The PDK used here is ASAP7 with modified .lib files: the timing, capacitance and power values were changed, while the .lef, .gds and wire RC files are unchanged. All results below are for the modified .lib, and differ from what the original PDK gives.

<file path="src/rtl/dmem_arb_pkg.sv">
`default_nettype none
// ============================================================================
//  Module      : dmem_arb_pkg
//  Description : Shared types and constants for the data-memory arbiter.
//  Revision    : 1.0 - initial release
// ============================================================================
package dmem_arb_pkg;

    // Lock ownership of the shared memory port
    typedef enum logic [1:0] {
        FREE = 2'd0,
        OWN0 = 2'd1,
        OWN1 = 2'd2
    } arb_state_t;

    // Requester indices, also the encoding of last_gnt
    localparam logic P_CPU = 1'b0;
    localparam logic P_DBG = 1'b1;

endpackage : dmem_arb_pkg
`default_nettype wire

</file>
<file path="src/rtl/rr_pick2.sv">
`default_nettype none
// ============================================================================
//  Module      : rr_pick2
//  Description : Combinational two-way picker; round-robin or fixed priority,
//                one-hot winner output.
//  Revision    : 1.0 - initial release
// ============================================================================
module rr_pick2
    import dmem_arb_pkg::*;
#(
    parameter int FIXED_PRI = 0
) (
    input  logic       req0,
    input  logic       req1,
    input  logic       last_gnt,
    output logic [1:0] win
);

    // Port 0 wins alone, under fixed priority, or when port 1 won last time
    always_comb begin
        win    = 2'b00;
        win[0] = req0 & (~req1 | (FIXED_PRI != 0) | (last_gnt == P_DBG));
        win[1] = req1 & ~win[0];
    end

endmodule : rr_pick2
`default_nettype wire

</file>
<file path="src/rtl/dmem_arb.sv">
`default_nettype none
// ============================================================================
//  Module      : dmem_arb
//  Description : Two-port arbiter for a single-port data memory with per-port
//                lock for atomic multi-cycle sequences and registered read data.
//  Revision    : 1.0 - initial release
// ============================================================================
module dmem_arb
    import dmem_arb_pkg::*;
#(
    parameter int DWIDTH    = 8,
    parameter int FIXED_PRI = 0
) (
    input  logic              clk,
    input  logic              rst_n,
    input  logic              req0,
    input  logic              req1,
    input  logic              we0,
    input  logic              we1,
    input  logic              lock0,
    input  logic              lock1,
    input  logic [DWIDTH-1:0] a0,
    input  logic [DWIDTH-1:0] a1,
    input  logic [DWIDTH-1:0] wd0,
    input  logic [DWIDTH-1:0] wd1,
    output logic              gnt0,
    output logic              gnt1,
    output logic              rvalid0,
    output logic              rvalid1,
    output logic [DWIDTH-1:0] rdata,
    output logic              mem_we,
    output logic [DWIDTH-1:0] mem_a,
    output logic [DWIDTH-1:0] mem_wd,
    input  logic [DWIDTH-1:0] mem_rd
);

    arb_state_t r_state;
    arb_state_t w_state_nxt;
    logic       r_last_gnt;
    logic       w_elig0;
    logic       w_elig1;
    logic [1:0] w_win;

    // A held lock hides the other port's request from the picker
    always_comb begin
        w_elig0 = req0 & (r_state != OWN1);
        w_elig1 = req1 & (r_state != OWN0);
    end

    rr_pick2 #(
        .FIXED_PRI (FIXED_PRI)
    ) u_pick (
        .req0     (w_elig0),
        .req1     (w_elig1),
        .last_gnt (r_last_gnt),
        .win      (w_win)
    );

    // Grants (forced low during reset) and lock next-state
    always_comb begin
        gnt0        = w_win[0] & rst_n;
        gnt1        = w_win[1] & rst_n;
        w_state_nxt = r_state;
        case (r_state)
            FREE: begin
                if (gnt0 && lock0)      w_state_nxt = OWN0;
                else if (gnt1 && lock1) w_state_nxt = OWN1;
            end
            OWN0: begin
                if (!lock0 && (gnt0 || !req0)) w_state_nxt = FREE;
            end
            OWN1: begin
                if (!lock1 && (gnt1 || !req1)) w_state_nxt = FREE;
            end
            default: w_state_nxt = FREE;
        endcase
    end

    // Route the granted port to the memory pins; port 0 values when idle
    always_comb begin
        mem_we = 1'b0;
        mem_a  = a0;
        mem_wd = wd0;
        if (gnt1) begin
            mem_we = we1;
            mem_a  = a1;
            mem_wd = wd1;
        end else if (gnt0) begin
            mem_we = we0;
        end
    end

    // Lock state register
    always_ff @(posedge clk or negedge rst_n) begin
        if (!rst_n) r_state <= FREE;
        else        r_state <= w_state_nxt;
    end

    // Round-robin history, read-data capture and per-port read-valid
    always_ff @(posedge clk or negedge rst_n) begin
        if (!rst_n) begin
            r_last_gnt <= P_DBG;
            rvalid0    <= 1'b0;
            rvalid1    <= 1'b0;
            rdata      <= '0;
        end else begin
            if (gnt0)      r_last_gnt <= P_CPU;
            else if (gnt1) r_last_gnt <= P_DBG;
            rvalid0 <= gnt0 & ~we0;
            rvalid1 <= gnt1 & ~we1;
            if ((gnt0 && !we0) || (gnt1 && !we1)) rdata <= mem_rd;
        end
    end

endmodule : dmem_arb
`default_nettype wire

</file>
<file path="config.mk">
export PLATFORM = asap7
export DESIGN_NAME = dmem_arb
export DESIGN_NICKNAME = d
export VERILOG_FILES = /design/src/rtl/dmem_arb_pkg.sv /design/src/rtl/rr_pick2.sv /design/src/rtl/dmem_arb.sv
export SDC_FILE = /design/constraint.sdc
export NUM_CORES = 1
export LEC_CHECK = 0
export ABC_AREA = 1
export BUFFER_PORTS_ARGS = -buffer_cell BUFx2_ASAP7_75t_R
export CORE_UTILIZATION = 35
export CORNER = TC
export DETAILED_ROUTE_END_ITERATION = 6
export PLACE_DENSITY = 0.75
export SYNTH_ARGS = -nofsm -noshare
export SYNTH_HDL_FRONTEND = slang
export SYNTH_SLANG_ARGS = --single-unit
export TC_NLDM_LIB_FILES = /design/modified/asap7sc7p5t_AO_RVT_TT_nldm_211120.lib /design/modified/asap7sc7p5t_INVBUF_RVT_TT_nldm_220122.lib /design/modified/asap7sc7p5t_OA_RVT_TT_nldm_211120.lib /design/modified/asap7sc7p5t_SIMPLE_RVT_TT_nldm_211120.lib /design/modified/asap7sc7p5t_SEQ_RVT_TT_nldm_220123.lib
export TNS_END_PERCENT = 20
</file>
<file path="constraint.sdc">
# times in ps, capacitances in fF
create_clock -name clk -period 210 [get_ports clk]
set_clock_uncertainty 15 [all_clocks]
set_input_delay 0 -clock clk [delete_from_list [all_inputs] [get_ports clk]]
set_output_delay 0 -clock clk [all_outputs]
set_load 2 [all_outputs]
</file>
<file path="asap7_excerpts/config.mk">
# Some lines of asap7/config.mk
# A value set with ?= is a default, which the design's own settings replace.
export DONT_USE_CELLS          = *x1p*_ASAP7* *xp*_ASAP7*
export DONT_USE_CELLS          += SDF* ICG*
export MIN_ROUTING_LAYER       ?= M2
export MIN_CLK_ROUTING_LAYER   ?= M4
export MAX_ROUTING_LAYER       ?= M7
</file>
<file path="asap7_excerpts/tech.lef">
# Some lines of asap7/lef/asap7_tech_1x_201209.lef
LAYER M1
  TYPE ROUTING ;
  DIRECTION VERTICAL ;
  PITCH 0.036 ;
  WIDTH 0.018 ;
END M1
LAYER M2
  TYPE ROUTING ;
  DIRECTION HORIZONTAL ;
  WIDTH 0.018 ;
  PITCH 0.045 0.036 ;
END M2
LAYER M3
  TYPE ROUTING ;
  DIRECTION VERTICAL ;
  PITCH 0.036 ;
  WIDTH 0.018 ;
END M3
LAYER M4
  TYPE ROUTING ;
  DIRECTION HORIZONTAL ;
  PITCH 0.048 ;
  WIDTH 0.024 ;
END M4
LAYER M5
  TYPE ROUTING ;
  DIRECTION VERTICAL ;
  PITCH 0.048 ;
  WIDTH 0.024 ;
END M5
LAYER M6
  TYPE ROUTING ;
  DIRECTION HORIZONTAL ;
  PITCH 0.064 ;
  WIDTH 0.032 ;
END M6
LAYER M7
  TYPE ROUTING ;
  DIRECTION VERTICAL ;
  PITCH 0.064 ;
  WIDTH 0.032 ;
  TYPE ROUTING ;
  DIRECTION VERTICAL ;
END M7
# Some lines of asap7/lef/asap7sc7p5t_28_R_1x_220121a.lef
SITE asap7sc7p5t
  CLASS CORE ;
  SIZE 0.054 BY 0.270 ;
END asap7sc7p5t
</file>
<file path="asap7_excerpts/setRC.tcl">
# Some lines of asap7/setRC.tcl
# Resistance in kohm and capacitance in fF, per um of wire. Final timing uses extracted values instead.
set_layer_rc -layer M2 -resistance 4.62311E-02 -capacitance 1.84542E-01
set_layer_rc -layer M3 -resistance 3.63251E-02 -capacitance 1.53955E-01
set_layer_rc -layer M4 -resistance 2.03083E-02 -capacitance 1.89434E-01
set_layer_rc -layer M5 -resistance 1.93005E-02 -capacitance 1.71593E-01
set_layer_rc -layer M6 -resistance 1.18619E-02 -capacitance 1.76146E-01
set_layer_rc -layer M7 -resistance 1.25311E-02 -capacitance 1.47030E-01
set_wire_rc -signal -resistance 3.23151E-02 -capacitance 1.73323E-01
set_wire_rc -clock -resistance 5.13971E-02 -capacitance 1.44549E-01
</file>
<file path="asap7_excerpts/modified/cells.lib">
/* modified .lib: these are not the original PDK's values */
/* Excerpt of the modified library that the flow read. Cells: for some kinds of gate, the type with
   the most instances after synthesis of the first run. It also covers part of the worst setup path
   after synthesis of the first run. Some of that path's arcs have their delay table, with only the
   index points near the path's slews and loads. The other tables are samples, cut to their first
   index points. Units and nominal conditions, the same in each file, are given once. Other cells,
   attributes and tables are omitted. */
/* /design/modified/asap7sc7p5t_AO_RVT_TT_nldm_211120.lib (modified) */
library (asap7sc7p5t_AO_RVT_TT_nldm_211120) {
  delay_model : table_lookup;
  capacitive_load_unit (1,ff);
  leakage_power_unit : "1pW";
  time_unit : "1ps";
  voltage_unit : "1V";
  input_threshold_pct_fall : 50;
  input_threshold_pct_rise : 50;
  nom_voltage : 0.7;
  output_threshold_pct_fall : 50;
  output_threshold_pct_rise : 50;
  slew_lower_threshold_pct_fall : 10;
  slew_lower_threshold_pct_rise : 10;
  slew_upper_threshold_pct_fall : 90;
  slew_upper_threshold_pct_rise : 90;
  lu_table_template (delay_template_7x7_x1) {
    variable_1 : input_net_transition;
    variable_2 : total_output_net_capacitance;
  }
  power_lut_template (power_template_7x7_x1) {
    variable_1 : input_transition_time;
    variable_2 : total_output_net_capacitance;
  }
  cell (AO21x1_ASAP7_75t_R) {
    area : 0.08748;
    leakage_power () {
      value : 191.706;
    }
    pin (Y) {
      direction : output;
      function : "(A1 * A2) + (B)";
      internal_power () {
        related_pin : "B";
        when : "(!A1 * !A2)";
        rise_power (power_template_7x7_x1) {
          index_1 ("5, 10");
          index_2 ("0.72, 1.44, 2.88");
          values ( \
            "0.0768147, 0.0798958, 0.0824182", \
            "0.0736531, 0.0765601, 0.0791753" \
          );
        }
      }
    }
    pin (A1) {
      direction : input;
      capacitance : 0.622748;
    }
    pin (A2) {
      direction : input;
      capacitance : 0.638422;
    }
    pin (B) {
      direction : input;
      capacitance : 0.639225;
    }
  }
  cell (AOI21x1_ASAP7_75t_R) {
    area : 0.11664;
    pin (Y) {
      direction : output;
      function : "(!A1 * !B) + (!A2 * !B)";
      timing () {
        related_pin : "A2";
        timing_sense : negative_unate;
        timing_type : combinational;
        cell_rise (delay_template_7x7_x1) {
          index_1 ("10, 20");
          index_2 ("0.72, 1.44");
          values ( \
            "6.85857, 8.54833", \
            "8.32862, 10.1301" \
          );
        }
      }
    }
    pin (A1) {
      direction : input;
      capacitance : 1.24602;
    }
    pin (A2) {
      direction : input;
      capacitance : 1.07888;
    }
    pin (B) {
      direction : input;
      capacitance : 1.27049;
    }
  }
}
/* /design/modified/asap7sc7p5t_INVBUF_RVT_TT_nldm_220122.lib (modified) */
library (asap7sc7p5t_INVBUF_RVT_TT_nldm_211120) {
  lu_table_template (delay_template_7x7_x1) {
    variable_1 : input_net_transition;
    variable_2 : total_output_net_capacitance;
  }
  cell (BUFx12f_ASAP7_75t_R) {
    area : 0.26244;
    pin (Y) {
      direction : output;
      function : "A";
      timing () {
        related_pin : "A";
        timing_sense : positive_unate;
        timing_type : combinational;
        cell_fall (delay_template_7x7_x1) {
          index_1 ("10, 20, 40");
          index_2 ("5.76, 11.52, 23.04");
          values ( \
            "13.2286, 14.9565, 17.8451", \
            "15.7844, 17.5059, 20.3745", \
            "20.1398, 21.9182, 24.8661" \
          );
        }
      }
    }
    pin (A) {
      direction : input;
      capacitance : 1.96802;
    }
  }
  cell (BUFx2_ASAP7_75t_R) {
    area : 0.0729;
    leakage_power () {
      value : 289.223;
    }
    pin (Y) {
      direction : output;
      function : "A";
    }
    pin (A) {
      direction : input;
      capacitance : 0.448794;
    }
  }
  cell (INVx1_ASAP7_75t_R) {
    area : 0.04374;
    leakage_power () {
      value : 94.6438;
    }
    pin (Y) {
      direction : output;
      function : "!A";
      timing () {
        related_pin : "A";
        timing_sense : negative_unate;
        timing_type : combinational;
        cell_fall (delay_template_7x7_x1) {
          index_1 ("10, 20, 40");
          index_2 ("1.44, 2.88, 5.76");
          values ( \
            "6.70534, 9.79229, 15.9385", \
            "8.82704, 12.1451, 18.28", \
            "11.7629, 16.2249, 23.1323" \
          );
        }
      }
    }
    pin (A) {
      direction : input;
      capacitance : 0.489743;
    }
  }
}
/* /design/modified/asap7sc7p5t_SIMPLE_RVT_TT_nldm_211120.lib (modified) */
library (asap7sc7p5t_SIMPLE_RVT_TT_nldm_211120) {
  lu_table_template (delay_template_7x7_x1) {
    variable_1 : input_net_transition;
    variable_2 : total_output_net_capacitance;
  }
  power_lut_template (power_template_7x7_x1) {
    variable_1 : input_transition_time;
    variable_2 : total_output_net_capacitance;
  }
  cell (AND2x2_ASAP7_75t_R) {
    area : 0.08748;
    leakage_power () {
      value : 251.64;
    }
    pin (Y) {
      direction : output;
      function : "(A * B)";
      internal_power () {
        related_pin : "B";
        rise_power (power_template_7x7_x1) {
          index_1 ("5, 10, 20");
          index_2 ("1.44, 2.88, 5.76");
          values ( \
            "0.168093, 0.175703, 0.183495", \
            "0.164846, 0.172373, 0.180344", \
            "0.158998, 0.163366, 0.170317" \
          );
        }
      }
    }
    pin (A) {
      direction : input;
      capacitance : 0.483326;
    }
    pin (B) {
      direction : input;
      capacitance : 0.526322;
    }
  }
  cell (AND3x1_ASAP7_75t_R) {
    area : 0.08748;
    pin (Y) {
      direction : output;
      function : "(A * B * C)";
      timing () {
        related_pin : "A";
        timing_sense : positive_unate;
        timing_type : combinational;
        cell_fall (delay_template_7x7_x1) {
          index_1 ("5, 10, 20");
          index_2 ("0.72, 1.44, 2.88");
          values ( \
            "11.3252, 13.5001, 17.4847", \
            "12.8208, 14.9962, 18.9921", \
            "15.54, 17.7342, 21.7463" \
          );
        }
      }
    }
    pin (A) {
      direction : input;
      capacitance : 0.589755;
    }
    pin (B) {
      direction : input;
      capacitance : 0.553015;
    }
    pin (C) {
      direction : input;
      capacitance : 0.55229;
    }
  }
  cell (NAND2x1_ASAP7_75t_R) {
    area : 0.08748;
    leakage_power () {
      value : 171.523;
    }
    pin (Y) {
      direction : output;
      function : "(!A) + (!B)";
    }
    pin (A) {
      direction : input;
      capacitance : 1.0892;
    }
    pin (B) {
      direction : input;
      capacitance : 1.08936;
    }
  }
  cell (NAND2x2_ASAP7_75t_R) {
    area : 0.1458;
    pin (Y) {
      direction : output;
      function : "(!A) + (!B)";
      timing () {
        related_pin : "B";
        timing_sense : negative_unate;
        timing_type : combinational;
        cell_fall (delay_template_7x7_x1) {
          index_1 ("40, 80");
          index_2 ("5.76, 11.52");
          values ( \
            "20.3041, 28.6471", \
            "26.2138, 37.6909" \
          );
        }
      }
    }
    pin (A) {
      direction : input;
      capacitance : 2.11425;
    }
    pin (B) {
      direction : input;
      capacitance : 2.24347;
    }
  }
  cell (NOR2x1_ASAP7_75t_R) {
    area : 0.08748;
    leakage_power () {
      value : 161.664;
    }
    pin (Y) {
      direction : output;
      function : "(!A * !B)";
      timing () {
        related_pin : "B";
        timing_sense : negative_unate;
        timing_type : combinational;
        cell_rise (delay_template_7x7_x1) {
          index_1 ("5, 10, 20");
          index_2 ("0.72, 1.44");
          values ( \
            "5.17856, 7.03263", \
            "6.11947, 8.01952", \
            "7.73508, 9.96988" \
          );
        }
      }
    }
    pin (A) {
      direction : input;
      capacitance : 1.1015;
    }
    pin (B) {
      direction : input;
      capacitance : 1.1189;
    }
  }
  cell (OR3x1_ASAP7_75t_R) {
    area : 0.08748;
    leakage_power () {
      value : 237.088;
    }
    pin (Y) {
      direction : output;
      function : "(A) + (B) + (C)";
      timing () {
        related_pin : "A";
        timing_sense : positive_unate;
        timing_type : combinational;
        cell_rise (delay_template_7x7_x1) {
          index_1 ("5, 10");
          index_2 ("0.72, 1.44, 2.88");
          values ( \
            "8.38196, 10.3099, 13.9738", \
            "9.43765, 11.362, 15.0317" \
          );
        }
      }
    }
    pin (A) {
      direction : input;
      capacitance : 0.627;
    }
    pin (B) {
      direction : input;
      capacitance : 0.586246;
    }
    pin (C) {
      direction : input;
      capacitance : 0.586549;
    }
  }
  cell (TIEHIx1_ASAP7_75t_R) {
    area : 0.04374;
    leakage_power () {
      value : 1.69229;
    }
    pin (H) {
      direction : output;
      function : "1";
    }
  }
}
/* /design/modified/asap7sc7p5t_SEQ_RVT_TT_nldm_220123.lib (modified) */
library (asap7sc7p5t_SEQ_RVT_TT_nldm_220123) {
  lu_table_template (delay_template_7x7) {
    variable_1 : input_net_transition;
    variable_2 : total_output_net_capacitance;
  }
  power_lut_template (passive_power_template_7x1) {
    variable_1 : input_transition_time;
  }
  cell (DFFASRHQNx1_ASAP7_75t_R) {
    area : 0.37908;
    leakage_power () {
      value : 429.947;
    }
    pin (QN) {
      direction : output;
      function : "IQN";
      timing () {
        related_pin : "CLK";
        timing_sense : non_unate;
        timing_type : rising_edge;
        cell_rise (delay_template_7x7) {
          index_1 ("5, 10");
          index_2 ("2.88, 5.76");
          values ( \
            "47.4512, 57.7494", \
            "48.7132, 59.012" \
          );
        }
      }
    }
    pin (CLK) {
      direction : input;
      capacitance : 0.41198;
      internal_power () {
        when : "(!D * !RESETN * !SETN * !QN)";
        rise_power (passive_power_template_7x1) {
          index_1 ("5, 10, 20");
          values ( \
            "0.229632, 0.227133, 0.222936" \
          );
        }
      }
    }
    pin (D) {
      direction : input;
      capacitance : 0.499894;
    }
    pin (RESETN) {
      direction : input;
      capacitance : 0.658413;
    }
    pin (SETN) {
      direction : input;
      capacitance : 0.960711;
    }
    ff (IQN,IQNN) {
      clear : "!SETN";
      clocked_on : "CLK";
      next_state : "!D";
      preset : "!RESETN";
    }
  }
}
</file>
(results with the modified .lib)
=== After elaboration in Yosys (flattened, before gate mapping) ===
Cells that the tools add are included.

* Word-level logic and storage cells: 54
* Output and inout bits: 29
* Bits of input ports: 48
* Flip-flop bits (word level): 13

* Reductions and logical operators: 18
* Multiplexer cells: 11
* Eq/ne operators: 7
* Bitwise logic cells: 13

{| class="wikitable"
|+ Operators by type and width
! cell !! count
|-
| $mux 8 || 2
|-
| $and 1x1->1 || 8
|-
| $mux 2 || 4
|-
| $logic_and 1x1->1 || 6
|-
| $logic_not 1->1 || 6
|-
| $ne 2x2->1 const B || 3
|-
| $pmux 2 s3 || 1
|-
| $mux 1 || 4
|-
| $not 1->1 || 4
|-
| $logic_or 1x1->1 || 3
|-
| $ne 3x3->1 const B || 1
|-
| $reduce_and 3->1 || 1
|-
| $eq 2x1->1 const B || 1
|-
| $eq 2x2->1 const B || 1
|-
| $logic_not 2->1 || 1
|-
| $ne 2x1->1 const B || 1
|-
| $reduce_bool 2->1 || 1
|-
| $or 1x1->1 || 1
|}

=== Depth between registers and ports, before layout ===
Gate-level depths: netlist of the first run.

* Depth in word-level cells: 12
* Depth in mapped cells: 10
* Mapped depth without buffers: 10

=== By module ===
A second synthesis of the first run with hierarchy kept.

* Cell total of the unflattened synthesis: 127
* Area, all modules: 14.697 um^2

{| class="wikitable"
|+ Modules (own cells, without submodules)
! module !! area each (um^2) !! sequential area each (um^2) !! cells an instance !! instances
|-
| dmem_arb || 14.288 || 4.928 || 122 || 1
|-
| rr_pick2 || 0.408 || 0.000 || 5 || 1
|}

=== Worst setup path after synthesis of the first run ===
No wires, ideal clock.

* Path type: register to register
* Start: reg r_state[1]
* End: reg rdata[2]
* Period minus slack after synthesis: 201.3 ps
* Stages on the path, launching flop included: 9
* Path slack: 8.7 ps
* Buffers on the path: 1
* Arrival: 172.9 ps
* Cell sequence: DFFASRHQNx1 INVx1 AOI21x1 INVx1 AOI211x1 NAND2x2 BUFx12f AND3x1 NOR2x1

{| class="wikitable"
|+ RTL lines
! item !! line !! RTL
|-
| start: declaration || dmem_arb.sv:37 || <nowiki>arb_state_t r_state;</nowiki>
|-
| start signal: assignment || dmem_arb.sv:96 || <nowiki>else r_state <= w_state_nxt;</nowiki>
|-
| $ne 2x1->1 || dmem_arb.sv:47 || <nowiki>w_elig1 = req1 & (r_state != OWN0);</nowiki>
|-
| $and 1x1->1 || dmem_arb.sv:47 ||
|-
| $not 1->1 || rr_pick2.sv:22 || <nowiki>win[0] = req0 & (~req1 | (FIXED_PRI != 0) | (last_gnt == P_DBG));</nowiki>
|-
| $or 1x1->1 || rr_pick2.sv:22 ||
|-
| $and 1x1->1 * || rr_pick2.sv:22 ||
|-
| $and 1x1->1 * || dmem_arb.sv:61 || <nowiki>gnt0 = w_win[0] & rst_n;</nowiki>
|-
| via gnt0 || dmem_arb.sv:26 || <nowiki>output logic gnt0,</nowiki>
|-
| $logic_and 1x1->1 * || dmem_arb.sv:111 || <nowiki>if ((gnt0 && !we0) || (gnt1 && !we1)) rdata <= mem_rd;</nowiki>
|-
| $logic_or 1x1->1 * || dmem_arb.sv:111 ||
|-
| end signal: assignment || dmem_arb.sv:111 ||
|-
| end: declaration || dmem_arb.sv:30 || <nowiki>output logic [DWIDTH-1:0] rdata,</nowiki>
|}

Mark *: on every way through the listed nets, which the timed path passes. The rest lies on a longest branch.
A chain may end at the register's enable or synchronous reset.

=== Worst setup path after layout of the first run ===
* Start: reg r_state[0]
* End: reg rdata[6]

* Cells in the longest elaborated chain, start to end: 10

{| class="wikitable"
|+ Ends and longest elaborated chain
! item !! line !! RTL
|-
| $ne 2x1->1 || dmem_arb.sv:47 ||
|-
| $and 1x1->1 || dmem_arb.sv:47 ||
|-
| $not 1->1 || rr_pick2.sv:22 ||
|-
| $or 1x1->1 || rr_pick2.sv:22 ||
|-
| $and 1x1->1 || rr_pick2.sv:22 ||
|-
| $not 1->1 || rr_pick2.sv:23 || <nowiki>win[1] = req1 & ~win[0];</nowiki>
|-
| $and 1x1->1 || rr_pick2.sv:23 ||
|-
| $and 1x1->1 || dmem_arb.sv:62 || <nowiki>gnt1 = w_win[1] & rst_n;</nowiki>
|-
| $logic_and 1x1->1 || dmem_arb.sv:111 ||
|-
| $logic_or 1x1->1 * || dmem_arb.sv:111 ||
|}

Mark *: on every way between the ends. The rest lies on a longest branch, timed or not.

=== Cells and area after synthesis of the first run, for the excerpt's cell types ===
{| class="wikitable"
|+ Instances and area
! library cell !! count !! area of all instances (um^2)
|-
| INVx1 || 27 || 1.181
|-
| AND2x2 || 18 || 1.575
|-
| AO21x1 || 17 || 1.487
|-
| AOI21x1 || 15 || 1.750
|-
| DFFASRHQNx1 || 13 || 4.928
|-
| NOR2x1 || 9 || 0.787
|-
| AND3x1 || 8 || 0.700
|-
| NAND2x1 || 4 || 0.350
|-
| BUFx2 || 3 || 0.219
|-
| BUFx12f || 2 || 0.525
|-
| NAND2x2 || 1 || 0.146
|-
| OR3x1 || 1 || 0.087
|-
| TIEHIx1 || 1 || 0.044
|-
| other types (5) || 6 || 0.860
|-
| all cells || 125 || 14.638
|}

=== Cell delays on the worst setup path before layout of the first run ===
No wires, ideal clock.

* Path type: register to register
* Clock arrival at the launching flip-flop: 0.0 ps

{| class="wikitable"
|+ Arc by arc
! library cell !! arc !! edge in and out !! slew at the input (ps) !! fanout !! load capacitance (fF) !! cell delay (ps) !! arrival at the output (ps)
|-
| DFFASRHQNx1 || CLK->QN || rise->rise || 0.0 || 4 || 3.90 || 49.8 || 49.8
|-
| INVx1 || A->Y || rise->fall || 34.9 || 2 || 2.17 || 13.1 || 62.9
|-
| AOI21x1 || A2->Y || fall->rise || 14.8 || 2 || 1.40 || 9.2 || 72.2
|-
| INVx1 || A->Y || rise->fall || 13.3 || 2 || 2.25 || 9.2 || 81.4
|-
| AOI211x1 || B->Y || fall->rise || 11.8 || 5 || 6.91 || 29.9 || 111.3
|-
| NAND2x2 || B->Y || rise->fall || 56.4 || 8 || 6.10 || 23.3 || 134.6
|-
| BUFx12f || A->Y || fall->fall || 28.4 || 10 || 11.05 || 19.2 || 153.8
|-
| AND3x1 || A->Y || fall->fall || 9.1 || 1 || 1.12 || 13.7 || 167.5
|-
| NOR2x1 || B->Y || fall->rise || 9.0 || 1 || 0.50 || 5.3 || 172.9
|}

* Arrival: 172.9 ps
* Data required time: 181.6 ps
* Path slack: 8.7 ps

(results with the modified .lib)
==> impl_metrics.env, run 1 <==
export IMPL_cts_buffers=3
export IMPL_holdWs_ps=1.35
export IMPL_synth_cell_type_count=18
export IMPL_fin_crit_ps=204
export IMPL_p_leak_nw=39.2
export IMPL_crit_fanout=17
export IMPL_cp_required_ps=211
export IMPL_htreeDepth=1
export IMPL_setup_viol=0
export IMPL_grt_usage=0.0711
export IMPL_drive_gt1_frac=0.579
export IMPL_cap_violations=0
export IMPL_clock_latency_ps=28
export IMPL_ys_ff_latch=13
export IMPL_grt_pass1_vias=1566
export IMPL_die_area_um2=71.7
export IMPL_root_buffer="BUFx2"
export IMPL_rows=23
export IMPL_synth_warnings=1
export IMPL_wl_m3_um=167
export IMPL_finalPower_mw=0.438
export IMPL_wirelength_um=404
export IMPL_cts_tree="built"
export IMPL_dpl_cell_count=260
export IMPL_finalInstanceArea_um2=25.4
export IMPL_use_m2=0.155
export IMPL_path_class="reg2reg"
export IMPL_syn_area_um2=14.6
export IMPL_ir_worst_vdd_mv=5.34
export IMPL_instances_no_fill=305
export IMPL_synth_top_area_share=0.337
export IMPL_status="complete, no violations"
export IMPL_drc=0
export IMPL_io_pins=77
export IMPL_fmax_ghz=4.91
export IMPL_initialDrtViolationCount=1
export IMPL_hold_class="in2reg"
export IMPL_finalCritPeriodShare=0.971
export IMPL_initial_core_util=0.367
export IMPL_dpl_hpwl_um=314
export IMPL_tightest_slew_ps=41.3
export IMPL_layout_nets=308
export IMPL_yosysTopAreaCell="DFFASRHQNx1"
export IMPL_port_buffers=76
export IMPL_slew_headroom=0.871
export IMPL_wl_per_cell_um=1.32
export IMPL_post_dp_cell_area_um2=21.9
export IMPL_synthToLayoutAreaGrowth_pct=73.2
export IMPL_synthTopCellsByArea="DFFASRHQNx1 34%, AOI21x1 12%, AND2x2 11%, AO21x1 10%, INVx1 8.1%"
export IMPL_cts_sinks=13
export IMPL_rsz0062_at_grt="true"
export IMPL_path_clk_slew_ps=16
export IMPL_setup_worst_path_end_class="flop"
export IMPL_finalMaxSlewViolations=0
export IMPL_p_per_area_nw_per_um2=17300
export IMPL_num_antenna_cells=0
export IMPL_overflow=0
export IMPL_clk_path_buf_depth=2
export IMPL_use_m3=0.140
export IMPL_layout_common_cells="117 x BUFx2, 26 x INVx1, 18 x AND2x2"
export IMPL_place_congestion=0.527
export IMPL_busiest_layer="M2"
export IMPL_ys_seq_area_frac=0.337
export IMPL_firstDrtPassIters=3
export IMPL_start_kind="flop"
export IMPL_grt_pass1_wl_um=655
export IMPL_syn_inst=125
export IMPL_arrival_ps=205
export IMPL_dr_total_vias=1528
export IMPL_vias_per_cell=5.01
export IMPL_die_x_um=8.47
export IMPL_wl_m4_um=74
export IMPL_grt_max_degree=19
export IMPL_synth_avg_cell_area_um2=0.117
export IMPL_antenna_left=0
export IMPL_die_h_um=8.47
export IMPL_final_common_cell="BUFx2"
export IMPL_wl_m2_um=152
export IMPL_final_util=0.635
export IMPL_hold_violations=0
export IMPL_core_region_area_um2=39.9
export IMPL_global_route_usage_m4=0.0348
synthesized netlist by cell type:
cell and n:
INVx1 27, AND2x2 18, AO21x1 17, AOI21x1 15, DFFASRHQNx1 13, NOR2x1 9, AND3x1 8, NAND2x1 4
BUFx2 3, AOI211x1 2, BUFx12f 2, AO31x2 1, AOI22x1 1, INVx2 1, INVx3 1, NAND2x2 1
OR3x1 1, TIEHIx1 1
cell type report:
class	count	area, um2
flip-flops and latches	13	4.93
clock buffers	4	0.292
tie cells	13	0.569
inverters	29	1.33
well taps	46	1.34
fillers	219	14.6
multi-input cells	77	7.61
repair buffers	123	9.29
worst paths after layout:
path	startpoint	end	slack, ps	cells after the start
max	r_state[0]$_DFFE_PN0P_	rdata[6]$_DFFE_PN0P_	6	11
min	mem_rd[5]	rdata[5]$_DFFE_PN0P_	1	6
max reg2reg	r_state[0]$_DFFE_PN0P_	rdata[6]$_DFFE_PN0P_	6	11
min reg2reg	rdata[1]$_DFFE_PN0P_	rdata[1]$_DFFE_PN0P_	41	2
max in group asynchronous	rst_n	r_last_gnt$_DFFE_PN1P_	147	5
min in group asynchronous	rst_n	rdata[4]$_DFFE_PN0P_	6	5
flip-flops by register name, summed over array words and instances (netlist names):
name	count
r_state	2
r_last_gnt	1
rvalid1	1
rvalid0	1
rdata	8
per-layer routing:
| layer | part of all wire | vias to the layer above |
|---|---|---|
| M1 | - | 643 |
| M2 | 0.38 | 753 |
| M3 | 0.41 | 115 |
| M4 | 0.18 | 17 |
| M5 | 0.025 | 0 |
| M6 | 0 | 0 |
| M7 | 0 | - |
critical path, cell delays in order, from the launching register on:
cell         delay, ps
DFFASRHQNx1         43
BUFx3               16
INVx3                5
AOI21x1              8
INVx1                8
AOI211x1            11
BUFx3               20
NAND2x1              8
BUFx3               26
AOI21x1              8
BUFx2               14
NOR2x1               6
per-stage QoR:
step | setup TNS, ps | setup WS, ps
2_1_floorplan | 0 | 8.74
3_3_place_gp | 0 | 19.6
3_5_place_dp | 0 | 15.6
4_1_cts | 0 | 0.584
5_1_grt | -0.426 | -0.173
6_report | 0 | 6.13
what timing repair did:
action	CTS	global route
endpoints found under the setup margin	16	24
hold endpoints to repair	24	0
gates resized for setup	2	1
setup buffers	3	1
gates cloned	0	0
hold buffers	37	0
report_power, final:
group          internal [mW]  leakage, nW  switching, mW  total (mW)
sequential            0.0995         3.43         0.0190       0.119
combinational          0.140         35.2          0.138       0.279
clock                 0.0210        0.578         0.0204      0.0414
logic make-up after synthesis:
logic type | synth area share
AO/OA/AOI/OAI | 0.271
buffers and inverters | 0.140
flip-flops | 0.337
other | 0.00299
AND/OR/NAND/NOR | 0.249
Power figures use the tool's default switching activity.
==> inputs of run 2 (changes only) <==
Settings changed: ABC_AREA 1 to not set, GPL_TIMING_DRIVEN set to 0, PLACE_DENSITY 0.75 to 0.78.
(results with the modified .lib)
==> run 2 against run 1 <==
Against the previous run:
- register-to-register slack better by 2 ps
- count of clock-buffer cells in the layout unchanged
- clock power about the same
- non-clock buffer count down 5
- largest power group unchanged
- hold slack worse by 0.29 ps
- critical path depth down 5
- first-iteration DRC count rose to 10 times the previous value
- maximum frequency up 0.52%
- highest routed layer unchanged
- combinational power down 27%
- critical endpoint is now mem_a[0]
- critical path type is now reg2out
==> impl_metrics.env, run 2 <==
export IMPL_yosysMostFrequentCell="AO21x1"
export IMPL_clock_latency_ps=28
export IMPL_multi_input_area_um2=6.37
export IMPL_ys_flop_type="DFFASRHQNx1"
export IMPL_place_congestion=0.581
export IMPL_grt_pass1_wl_um=644
export IMPL_io_pins=77
export IMPL_drc=0
export IMPL_path_class="reg2out"
export IMPL_cp_required_ps=195
export IMPL_synth_warnings=1
export IMPL_fin_crit_ps=203
export IMPL_cts_sinks=13
export IMPL_crit_start="r_state[1]$_DFFE_PN0P_"
export IMPL_setup_worst_path_end_class="output pin"
export IMPL_biggestRegsByFlops="rdata: 8 flops, r_state: 2 flops"
export IMPL_hold_path_startpoint="req0"
export IMPL_async_reset_ff_frac=1.00
export IMPL_die_h_um=8.02
export IMPL_synth_cell_type_count=19
export IMPL_ys_top_cells_by_count="29 x AO21x1, 20 x INVx1, 16 x AND2x2"
export IMPL_cap_violations=0
export IMPL_port_buffers=76
export IMPL_dr_total_vias=1488
export IMPL_p_leak_nw=34.5
export IMPL_cts_tree="built"
export IMPL_vias_per_cell=5.31
export IMPL_fin_setup_tns_ps=0
export IMPL_clk_path_buf_depth=2
export IMPL_initial_core_util=0.376
export IMPL_status="complete, no violations"
export IMPL_crit_fanout=10
export IMPL_grt_usage=0.0766
export IMPL_slew_headroom=0.769
export IMPL_r2r_slack_ps=8
export IMPL_finalCritPeriodShare=0.966
export IMPL_synthToLayoutAreaGrowth_pct=82.5
export IMPL_arrival_ps=188
export IMPL_layout_common_cells="116 x BUFx2, 28 x AO21x1, 19 x INVx1"
export IMPL_path_clk_slew_ps=16
export IMPL_r2r_end="r_state[0]$_DFFE_PN0P_"
export IMPL_ys_ff_latch=13
export IMPL_die_x_um=8.02
export IMPL_hold_depth=4
export IMPL_holdWs_ps=1.07
export IMPL_htreeDepth=1
export IMPL_grt_pass1_vias=1461
export IMPL_antenna_left=0
export IMPL_r2r_start="r_last_gnt$_DFFE_PN1P_"
export IMPL_fmax_ghz=4.93
export IMPL_layout_nets=287
export IMPL_num_antenna_cells=0
export IMPL_ir_worst_vdd_mv=3.52
export IMPL_synthTopCellsByArea="DFFASRHQNx1 39%, AO21x1 20%, AND2x2 11%, AND3x1 6.9%, INVx1 6.9%"
export IMPL_syn_inst=109
export IMPL_num_fill_cells=195
export IMPL_seq_area_um2=4.93
export IMPL_initialDrtViolationCount=10
export IMPL_start_kind="flop"
export IMPL_wirelength_um=401
export IMPL_ys_seq_area_frac=0.389
export IMPL_syn_area_um2=12.7
export IMPL_synth_top_area_share=0.389
export IMPL_overflow=0
export IMPL_ff2ff_path_depth=8
export IMPL_top_register="rdata"
export IMPL_wl_per_cell_um=1.43
export IMPL_p_per_area_nw_per_um2=14600
export IMPL_tightest_slew_ps=73.8
export IMPL_hold_violations=0
export IMPL_core_region_area_um2=33.7
export IMPL_largest_reg_flops=8
export IMPL_yosysTopAreaCell="DFFASRHQNx1"
export IMPL_finalMaxSlewViolations=0
export IMPL_hold_class="in2reg"
export IMPL_drive_gt1_frac=0.613
export IMPL_root_buffer="BUFx2"
export IMPL_synth_avg_cell_area_um2=0.116
export IMPL_hold_end="r_last_gnt$_DFFE_PN1P_"
export IMPL_dpl_hpwl_um=294
export IMPL_die_area_um2=64.3
export IMPL_rsz0062_at_grt="false"
export IMPL_setup_viol=0
export IMPL_grt_max_degree=14
export IMPL_final_util=0.687
export IMPL_rows=21
export IMPL_final_common_cell="BUFx2"
export IMPL_cts_buffers=3
export IMPL_firstDrtPassIters=3
## run 2: cell types whose count changed after synthesis, moves of 7 or more
cell / before / now
INVx1: 27 / 20
AOI21x1: 15 / 1
NOR2x1: 9 / 0
AO21x1: 17 / 29
## run 2: where the power goes
group	switching, mW	total, mW	internal [mW]
logic	0.0944	0.205	0.110
registers	0.00773	0.0904	0.0827
clock network	0.0206	0.0416	0.0210
## run 2: area by class of cell
cell class / instances / area share
multi-input cells: 69 / 0.276
tie cells: 13 / 0.0246
repair buffers: 113 / 0.358
clock buffers: 4 / 0.0126
well taps: 42 / 0.0530
plain buffers: 5 / 0.0214
inverters: 21 / 0.0416
flip-flops and latches: 13 / 0.213
## run 2: timing repair
item / in CTS / in global routing
setup buffers: 3 / 0
gates resized for setup: 3 / 2
hold buffers: 34 / 0
pin swaps: 1 / 0
hold endpoints to repair: 23 / 0
setup endpoints to repair: 9 / 9
## run 2: how the worst max path moves through the flow
stage | endpoint | slack, ps | cells past startpoint
after floorplan | r_state[0]$_DFFE_PN0P_ | 13 | 7
final | mem_a[0] | 7 | 6
after global routing | mem_a[0] | 1 | 6
after detailed placement | r_state[0]$_DFFE_PN0P_ | 10 | 7
after CTS | mem_a[0] | 8 | 6
after global placement | r_state[0]$_DFFE_PN0P_ | 11 | 7
## run 2: cell families (layout without fill, tap and decap cells)
logic type / count (synthesis) / count (layout) / share of synthesized area
DFF: 13 / 13 / 0.389
AOI/OAI and AO/OA: 34 / 34 / 0.249
buffers and inverters: 26 / 143 / 0.110
adders and majority gates: 1 / 1 / 0.0104
other: 1 / 13 / 0.00345
and+or+nand+nor: 34 / 34 / 0.238
## run 2: stage by stage
| step | setup slack [ps] | total power, mW | instance area (um2) | cells |
|---|---|---|---|---|
| final | 7.19 | 0.337 | 23.1 | 280 |
| after global routing | 1.21 | 0.350 | 23.1 | 280 |
| after global placement | 10.9 | 0.270 | 20.0 | 239 |
| after detailed placement | 10.2 | 0.272 | 20.0 | 239 |
| after CTS | 7.50 | 0.335 | 23.0 | 280 |
| after floorplan | 13.2 | 0.205 | 13.2 | 121 |
## run 2: worst max-delay path: stages, from the launching register on
cell and delay (ps):
DFFASRHQNx1 53, AO22x1 22, AO21x2 16, BUFx3 16
BUFx2 23, AO21x1 14, BUFx2 15
## run 2: routing by layer
| layer | global-route usage | routed length, um | vias to the layer above |
|---|---|---|---|
| M1 | - | - | 597 |
| M2 | 0.168 | 159 | 754 |
| M3 | 0.143 | 166 | 122 |
| M4 | 0.0415 | 62 | 15 |
| M5 | 0.0244 | 12 | 0 |
| M6 | 0 | 0 | 0 |
| M7 | 0 | 0 | - |
==> inputs of run 3 (changes only) <==
==> constraint.sdc (replaced) <==
# times in ps, capacitances in fF
create_clock -name clk -period 250 [get_ports clk]
set_clock_uncertainty 15 [all_clocks]
set_input_delay 0 -clock clk [delete_from_list [all_inputs] [get_ports clk]]
set_output_delay 0 -clock clk [all_outputs]
set_load 10 [all_outputs]
(results with the modified .lib)
==> run 3 against run 2 <==
Against the previous run:
- design area fell by 1.7%
- core utilization shrank 1.2 points
- count of clock-buffer cells in the layout unchanged
- sequential power shrank 14%
- total power is 13% higher
- via count decreased by 2.8%
- largest power group unchanged
- highest routed layer unchanged
==> impl_metrics.env, run 3 (same netlist as run 2, synthesis figures left out) <==
export IMPL_tightest_slew_ps=66.3
export IMPL_hold_buffers=34
export IMPL_fin_crit_ps=238
export IMPL_cts_sinks=13
export IMPL_crit_fanout=10
export IMPL_final_common_cell="BUFx2"
export IMPL_post_cts_resized=0
export IMPL_r2r_start="r_last_gnt$_DFFE_PN1P_"
export IMPL_cpMostUsedCell="AO21x1"
export IMPL_biggestRegsByFlops="rdata: 8 flops, r_state: 2 flops"
export IMPL_synthToLayoutAreaGrowth_pct=79.4
export IMPL_path_depth=8
export IMPL_wirelength_um=398
export IMPL_root_buffer="BUFx2"
export IMPL_dr_total_vias=1446
export IMPL_initial_core_util=0.376
export IMPL_r2r_slack_ps=36
export IMPL_cts_setup_buffers=0
export IMPL_rsz0062_at_grt="false"
export IMPL_core_region_area_um2=33.7
export IMPL_die_x_um=8.02
export IMPL_place_congestion=0.581
export IMPL_num_antenna_cells=0
export IMPL_io_pins=77
export IMPL_crit_chain="INVx1 > AO22x1 > AO21x1 > INVx2 > BUFx3 > AND2x2 > AO21x1 > BUFx2"
export IMPL_largest_reg_flops=8
export IMPL_ir_worst_vdd_mv=4.02
export IMPL_cap_violations=0
export IMPL_drive_gt1_frac=0.596
export IMPL_finalMaxSlewViolations=0
export IMPL_fin_setup_tns_ps=0
export IMPL_grt_pass1_wl_um=647
export IMPL_cts_tree="built"
export IMPL_p_per_area_nw_per_um2=16800
export IMPL_cp_required_ps=235
export IMPL_rows=21
export IMPL_cp_slowest_cell="DFFASRHQNx1"
export IMPL_grt_usage=0.0772
export IMPL_arrival_ps=223
export IMPL_cpPeakStageDelay_ps=46
export IMPL_setup_viol=0
export IMPL_hold_depth=5
export IMPL_die_area_um2=64.3
export IMPL_wl_m2_um=159
export IMPL_path_delay_family="buffers and inverters"
export IMPL_p_leak_nw=33.4
export IMPL_finalCritPeriodShare=0.954
export IMPL_wl_m4_um=60
export IMPL_slew_headroom=0.793
export IMPL_overflow=0
export IMPL_top_register="rdata"
export IMPL_die_h_um=8.02
export IMPL_grt_pass1_vias=1444
export IMPL_layout_common_cells="116 x BUFx2, 29 x AO21x1, 20 x INVx1"
export IMPL_htreeDepth=1
export IMPL_hold_violations=0
export IMPL_port_buffers=76
export IMPL_antenna_left=0
export IMPL_path_clk_slew_ps=16
export IMPL_layout_nets=284
export IMPL_wl_per_cell_um=1.44
export IMPL_status="complete, no violations"
export IMPL_grt_max_degree=14
export IMPL_cts_buffers=3
export IMPL_clock_latency_ps=28
export IMPL_clk_path_buf_depth=2
export IMPL_cp_num_buf_inv=4
export IMPL_final_util=0.675
export IMPL_hold_class="in2reg"
export IMPL_drc=0
export IMPL_r2r_end="rdata[5]$_DFFE_PN0P_"
export IMPL_ff2ff_path_depth=6
export IMPL_firstDrtPassIters=3
export IMPL_hold_end="rvalid1$_DFF_PN0_"
export IMPL_path_class="reg2out"
export IMPL_setup_worst_path_end_class="output pin"
export IMPL_initialDrtViolationCount=10
export IMPL_num_fill_cells=192
export IMPL_hold_path_startpoint="we1"
export IMPL_wl_m3_um=166
export IMPL_vias_per_cell=5.22
export IMPL_dpl_hpwl_um=294
export IMPL_fmax_ghz=4.20
export IMPL_start_kind="flop"
[run 3: changes by cell type in the layout (fill, tap and decap cells not counted), sizes merged]
cell,before,now
BUF,122,119
[run 3: layout make-up]
| type | instances | area [um2] | share of cell area |
|---|---|---|---|
| Buffer | 5 | 0.467 | 0.0205 |
| Clock buffer | 4 | 0.292 | 0.0128 |
| Inverter | 21 | 0.933 | 0.0411 |
| Multi-Input combinational cell | 69 | 6.30 | 0.277 |
| Sequential cell | 13 | 4.93 | 0.217 |
| Tap cell | 42 | 1.22 | 0.0539 |
| Tie cell | 13 | 0.569 | 0.0250 |
| Timing Repair Buffer | 110 | 8.02 | 0.353 |
[run 3: worst max path at each step]
stage,to,from,slack (ps)
4_1_cts,mem_a[0],r_state[0]$_DFFE_PN0P_,12
2_1_floorplan,r_state[0]$_DFFE_PN0P_,r_last_gnt$_DFFE_PN1P_,46
6_report,mem_a[0],r_state[0]$_DFFE_PN0P_,12
3_5_place_dp,mem_a[0],r_state[0]$_DFFE_PN0P_,43
5_1_grt,mem_a[0],r_state[0]$_DFFE_PN0P_,2
3_3_place_gp,mem_a[0],r_state[0]$_DFFE_PN0P_,48
[run 3: metal layers]
metal	vias to the layer above	GRT usage	part of all wire
M1	591	-	-
M2	720	0.170	0.40
M3	121	0.150	0.42
M4	14	0.0371	0.15
M5	0	0.0204	0.028
M6	0	0	0
M7	-	0	0
[run 3: metrics by stage]
step | worst slack (ps) | total power [mW] | instances | cell area (um2) | hold slack [ps]
floorplan | 46.4 | 0.263 | 121 | 13.2 | -34.5
global placement | 47.6 | 0.318 | 239 | 20.0 | -6.53
detailed placement | 43.3 | 0.320 | 239 | 20.0 | -5.92
CTS | 11.6 | 0.380 | 277 | 22.7 | 0.565
global route | 1.79 | 0.392 | 277 | 22.7 | 2.19
finish | 11.6 | 0.382 | 277 | 22.7 | 1.46
[run 3: worst register-to-register path: stages (launching register included)]
cell	delay, ps
DFFASRHQNx1	52
NAND2x1	17
MAJx2	22
NAND2x1	24
NAND2x1	43
AO21x1	17
BUFx2	12
[run 3: where the power goes]
group          switching [mW]  total [mW]  internal (mW)  leakage [nW]
clock network          0.0173      0.0350         0.0176         0.578
logic                   0.170       0.269         0.0993          29.6
registers             0.00803      0.0775         0.0695          3.20
total                   0.195       0.382          0.186          33.4
